--- src/rtl/bam_div_pkg.sv ---
// Shared widths, limits and FSM encoding for the sequential restoring divider.
package bam_div_pkg;

    localparam int DIVIDEND_W = 16;
    localparam int DIVISOR_W  = 8;
    localparam int APPROX_MAX = 4;

    typedef enum logic [1:0] {
        IDLE = 2'd0,
        CALC = 2'd1,
        DONE = 2'd2
    } state_t;

endpackage

--- src/rtl/bam_div_step.sv ---
// One restoring-division step: compare the shifted partial remainder with the divisor.
module bam_div_step
    import bam_div_pkg::*;
(
    input  logic [DIVISOR_W:0]   part_rem,
    input  logic [DIVISOR_W-1:0] divisor,
    output logic [DIVISOR_W-1:0] next_rem,
    output logic                 q_bit
);

    assign q_bit = (part_rem >= {1'b0, divisor});
    // After a successful subtract the value is below the divisor, so it fits in DIVISOR_W bits.
    assign next_rem = q_bit ? DIVISOR_W'(part_rem - {1'b0, divisor}) : part_rem[DIVISOR_W-1:0];

endmodule

--- src/rtl/bam_seq_divider_8bits.sv ---
// Sequential 16/8 unsigned restoring divider, one quotient bit per cycle,
// with optional truncation of the low APPROX_LSBS quotient bits.
module bam_seq_divider_8bits
    import bam_div_pkg::*;
#(
    parameter int APPROX_LSBS = 0
) (
    input  logic                  clk,
    input  logic                  rst,
    input  logic                  in_valid,
    output logic                  in_ready,
    input  logic [DIVIDEND_W-1:0] dividend,
    input  logic [DIVISOR_W-1:0]  divisor,
    output logic                  out_valid,
    input  logic                  out_ready,
    output logic [DIVISOR_W-1:0]  quotient,
    output logic [DIVISOR_W-1:0]  remainder,
    output logic                  div_by_zero,
    output logic                  overflow
);

    localparam int         ITERS     = DIVISOR_W - APPROX_LSBS;
    localparam logic [3:0] ITERS_CNT = 4'(ITERS);

    state_t                 state;
    logic [3:0]             iter_cnt;
    logic [DIVISOR_W-1:0]   dvsr;
    logic [DIVISOR_W-1:0]   dvd_lo;
    logic [DIVISOR_W-1:0]   part_rem;
    logic [DIVISOR_W-2:0]   q_acc;
    logic [DIVISOR_W:0]     step_in;
    logic [DIVISOR_W-1:0]   step_rem;
    logic                   step_q;
    logic                   accept;

    // Computed bits land at the bottom of the word; move them up past the skipped LSBs.
    function automatic logic [DIVISOR_W-1:0] align_quotient(input logic [DIVISOR_W-1:0] q_raw);
        return q_raw << APPROX_LSBS;
    endfunction

    function automatic logic [DIVISOR_W-1:0] final_remainder(input logic [DIVISOR_W-1:0] r_raw);
        return (APPROX_LSBS > 0) ? '0 : r_raw;
    endfunction

    assign in_ready  = (state == IDLE);
    assign out_valid = (state == DONE);
    assign accept    = in_valid && (state == IDLE);
    assign step_in   = {part_rem, dvd_lo[DIVISOR_W-1]};

    bam_div_step u_step (
        .part_rem (step_in),
        .divisor  (dvsr),
        .next_rem (step_rem),
        .q_bit    (step_q)
    );

    always_ff @(posedge clk) begin
        if (rst) begin
            state       <= IDLE;
            iter_cnt    <= '0;
            quotient    <= '0;
            remainder   <= '0;
            div_by_zero <= 1'b0;
            overflow    <= 1'b0;
        end else begin
            case (state)
                IDLE: begin
                    if (in_valid) begin
                        iter_cnt <= ITERS_CNT;
                        if (divisor == '0) begin
                            div_by_zero <= 1'b1;
                            overflow    <= 1'b0;
                            quotient    <= '1;
                            remainder   <= dividend[DIVISOR_W-1:0];
                            state       <= DONE;
                        end else if (dividend[DIVIDEND_W-1:DIVISOR_W] >= divisor) begin
                            div_by_zero <= 1'b0;
                            overflow    <= 1'b1;
                            quotient    <= '1;
                            remainder   <= '1;
                            state       <= DONE;
                        end else begin
                            div_by_zero <= 1'b0;
                            overflow    <= 1'b0;
                            state       <= CALC;
                        end
                    end
                end
                CALC: begin
                    iter_cnt <= iter_cnt - 4'd1;
                    if (iter_cnt == 4'd1) begin
                        quotient  <= align_quotient({q_acc, step_q});
                        remainder <= final_remainder(step_rem);
                        state     <= DONE;
                    end
                end
                DONE: begin
                    if (out_ready) begin
                        state <= IDLE;
                    end
                end
                default: state <= IDLE;
            endcase
        end
    end

    // Datapath: operand capture on accept, one restoring step per CALC cycle.
    always_ff @(posedge clk) begin
        if (accept) begin
            dvsr     <= divisor;
            dvd_lo   <= dividend[DIVISOR_W-1:0];
            part_rem <= dividend[DIVIDEND_W-1:DIVISOR_W];
            q_acc    <= '0;
        end else if (state == CALC) begin
            part_rem <= step_rem;
            dvd_lo   <= {dvd_lo[DIVISOR_W-2:0], 1'b0};
            q_acc    <= {q_acc[DIVISOR_W-3:0], step_q};
        end
    end

endmodule

--- config.mk ---
export PLATFORM = ihp-sg13g2
export DESIGN_NAME = bam_seq_divider_8bits
export DESIGN_NICKNAME = d
export VERILOG_FILES = /design/src/rtl/bam_div_pkg.sv /design/src/rtl/bam_div_step.sv /design/src/rtl/bam_seq_divider_8bits.sv
export SDC_FILE = /design/constraint.sdc
export NUM_CORES = 1
export LEC_CHECK = 0
export BUFFER_PORTS_ARGS = -buffer_cell sg13g2_buf_4
export CAP_MARGIN = 20
export CORE_MARGIN = 35
export CORE_UTILIZATION = 59
export CTS_CLUSTER_SIZE = 7
export DETAILED_ROUTE_END_ITERATION = 7
export HOLD_SLACK_MARGIN = 0.12
export PLACE_DENSITY = 0.82
export SYNTH_ARGS = -nofsm -noshare
export SYNTH_HDL_FRONTEND = slang
export SYNTH_SLANG_ARGS = --single-unit
--- constraint.sdc ---
create_clock -name clk -period 1.9 [get_ports clk]
set_input_delay 0.19 -clock clk [delete_from_list [all_inputs] [get_ports clk]]
set_output_delay 0.19 -clock clk [all_outputs]
set_load 0.02 [all_outputs]
==> impl_metrics.yaml <==
status:
  status: "completed"
floorplanning:
  pin_count: 48
  die_h_microns: 174
  start_util_pct: 62.3
  rows: 26
  die-area_sq_mm: 0.0302
  die_w_microns: 174
  nWellTaps: 0
  core-area_sq_mm: 0.0102
placed_design:
  gp_congestion: 0.529
  place_ws_ns: 0.164
  port_buffers: 47
  placed_cell_area_sq_mm: 0.00726
  place_hpwl_mm: 10.5
  dp.cells: 537
drt:
  detail-route-antenna-nets: 0
  wirelength_mm: 12.9
  post_drt_wl_per_cell_microns: 23.4
  drtPass1Iterations: 4
  vias_per_cell: 5.80
  drt-initial-drc-count: 166
  drc: 0
  vias: 3204
sta:
  worst_slack_ns: 0.137
  tightestPinTransition_ns: 0.355
  finalHoldViolCount: 0
  tns_ns: 0
  relSlewSlack_pct: 85.9
  fin_skew_ns: 0.0108
  drv_slew: 0
  fin_crit_sh_pct: 92.8
  drv_fanout: 0
  whs_ns: 0.153
  rsz0062_at_grt: "no"
  setup_viol: 0
  fmax_ghz: 0.567
  min_period_ns: 1.76
layout:
  multi_input_area_sq_mm: 0.00315
  mostFrequentLayoutCells: "57 x buf_4, 55 x dfrbpq_1, 55 x tiehi"
  nets: 581
  antenna_cells: 0
  mostFrequentLayoutCell: "buf_4"
  drive_above_1_share_pct: 12.0
  regArea_sq_mm: 0.00269
  fillers: 494
  fin_area_sq_mm: 0.00748
  fin_cells: 552
  final_core_util_pct: 73.4
  area_growth_pct: 17.7
yosys:
  synthFlopType: "dfrbpq_1"
  postSynthAreaPerCell_sq_um: 14.5
  synth_top_cell_area_share_pct: 42.4
  synth_area_leaders: "dfrbpq_1 42%, o21ai_1 6.1%, nand2_1 5.9%"
  ys_ff_latch: 55
  ys_seq_area_share_pct: 42.4
  synth-warning-count: 1
  syn-cell-area_sq_mm: 0.00635
  yosys.area.top_type: "dfrbpq_1"
  yosysUniqueCellTypes: 35
  synthCells: 439
worst_setup_path:
  cp.arrival_ns: 1.87
  start_kind: "flip-flop"
  crit_path_max_fanout: 8
  r2r_setup_slack_ns: 0.14
  end_kind: "flip-flop"
  required_ns: 2.00
  crit_type: "flip-flop to flip-flop"
clock_tree:
  cts_tree: "built"
  clock_path_buffers: 2
  clkTransAtPathRegs_ns: 0.05
  root_buffer: "buf_4"
  cts_buffers: 9
  post_cts_resized: 0
  cts_htree_levels: 3
  clock-sinks: 55
  insertion_delay_ns: 0.24
min_path:
  hp-class: "input pin to flip-flop"
pwr:
  finalPower_mw: 3.68
  ir_drop_mv: 6.37
  p_leak_nw: 209
  powerDensity_mw_per_mm2: 492
global_routing:
  grt_max_degree: 9
  grt_pass1_wl_mm: 20.4
  grt_overflow: 0
  gr-usage-all-layers_pct: 5.75
  antenna_found_initial: 0
  first_global_vias: 3219
run:
  drv_cap: 0
-- final cells by class --
cell class	count	share of cell area (%)
Clock buffer	9	1.75
Clock inverter	1	0.0728
Inverter	17	1.24
Multi-Input combinational cell	329	42.1
Sequential cell	55	36.0
Tie cell	55	5.34
Timing Repair Buffer	86	13.5
-- sequential cells by signal (all words and copies together), names as in the netlist --
name         flops
div_by_zero      1
q_acc            7
quotient         8
dvsr             8
remainder        8
state            2
part_rem         8
dvd_lo           8
iter_cnt         4
overflow         1
-- path summary, 6_finish.rpt --
check             start            to  cells past startpoint
min reg2reg   dvd_lo[5]     dvd_lo[5]                      2
min          divisor[3]       dvsr[3]                      2
max           dvd_lo[7]  remainder[0]                      9
max reg2reg   dvd_lo[7]  remainder[0]                      9
-- power breakdown --
part	internal, mW	switching (mW)	total, mW
clock	0.177	0.253	0.430
combinational	0.524	0.686	1.21
sequential	1.89	0.154	2.04
-- kinds of logic (layout without fill, tap and decap cells) --
kind of cell | Yosys count | count (layout) | synth area share [%]
AO/OA/AOI/OAI | 118 | 118 | 18.8
multiplexers | 4 | 4 | 1.14
flip-flops | 55 | 55 | 42.4
other | 1 | 55 | 0.114
XOR/XNOR | 12 | 12 | 2.74
AND/OR/NAND/NOR | 195 | 195 | 26.9
buffers and inverters | 54 | 113 | 7.91
-- layer usage --
metal   track usage (%)  routed length [microns]  vias to the layer above
Metal1                -                        -                     1709
Metal2             13.7                     6550                     1420
Metal3             9.68                     5990                       75
Metal4                0                      404                        0
Metal5                0                        0                        -
-- critical path, cell delays in order, from the launching register on --
cell and delay [ns]:
dfrbpq_1 0.23, nand2b_2 0.15, a21oi_2 0.13, o21ai_1 0.20, a221oi_1 0.20, or3_1 0.21, buf_1 0.19, a21o_1 0.15
nand3_1 0.08, o21ai_1 0.09
-- cells in the mapped netlist, types with 3 or more instances --
library cell	number
a21o_1	11
a21oi_1	41
a21oi_2	3
a221oi_1	8
a22oi_1	12
and2_1	10
and3_1	3
and4_1	4
buf_1	25
buf_2	4
buf_8	5
dfrbpq_1	55
inv_1	17
mux2_1	4
nand2_1	52
nand2b_1	15
nand3_1	17
nand3b_1	7
nor2_1	38
nor2b_1	16
nor3_1	10
o21ai_1	43
or2_1	10
or3_1	3
xnor2_1	10
-- timing repair --
item / 4_1_cts / 5_1_grt
setup buffers: 0 / 1
hold buffers: 3 / 1
endpoints found under the setup margin: 0 / 2
hold endpoints to repair: 3 / 1
Power figures use the tool's default switching activity.
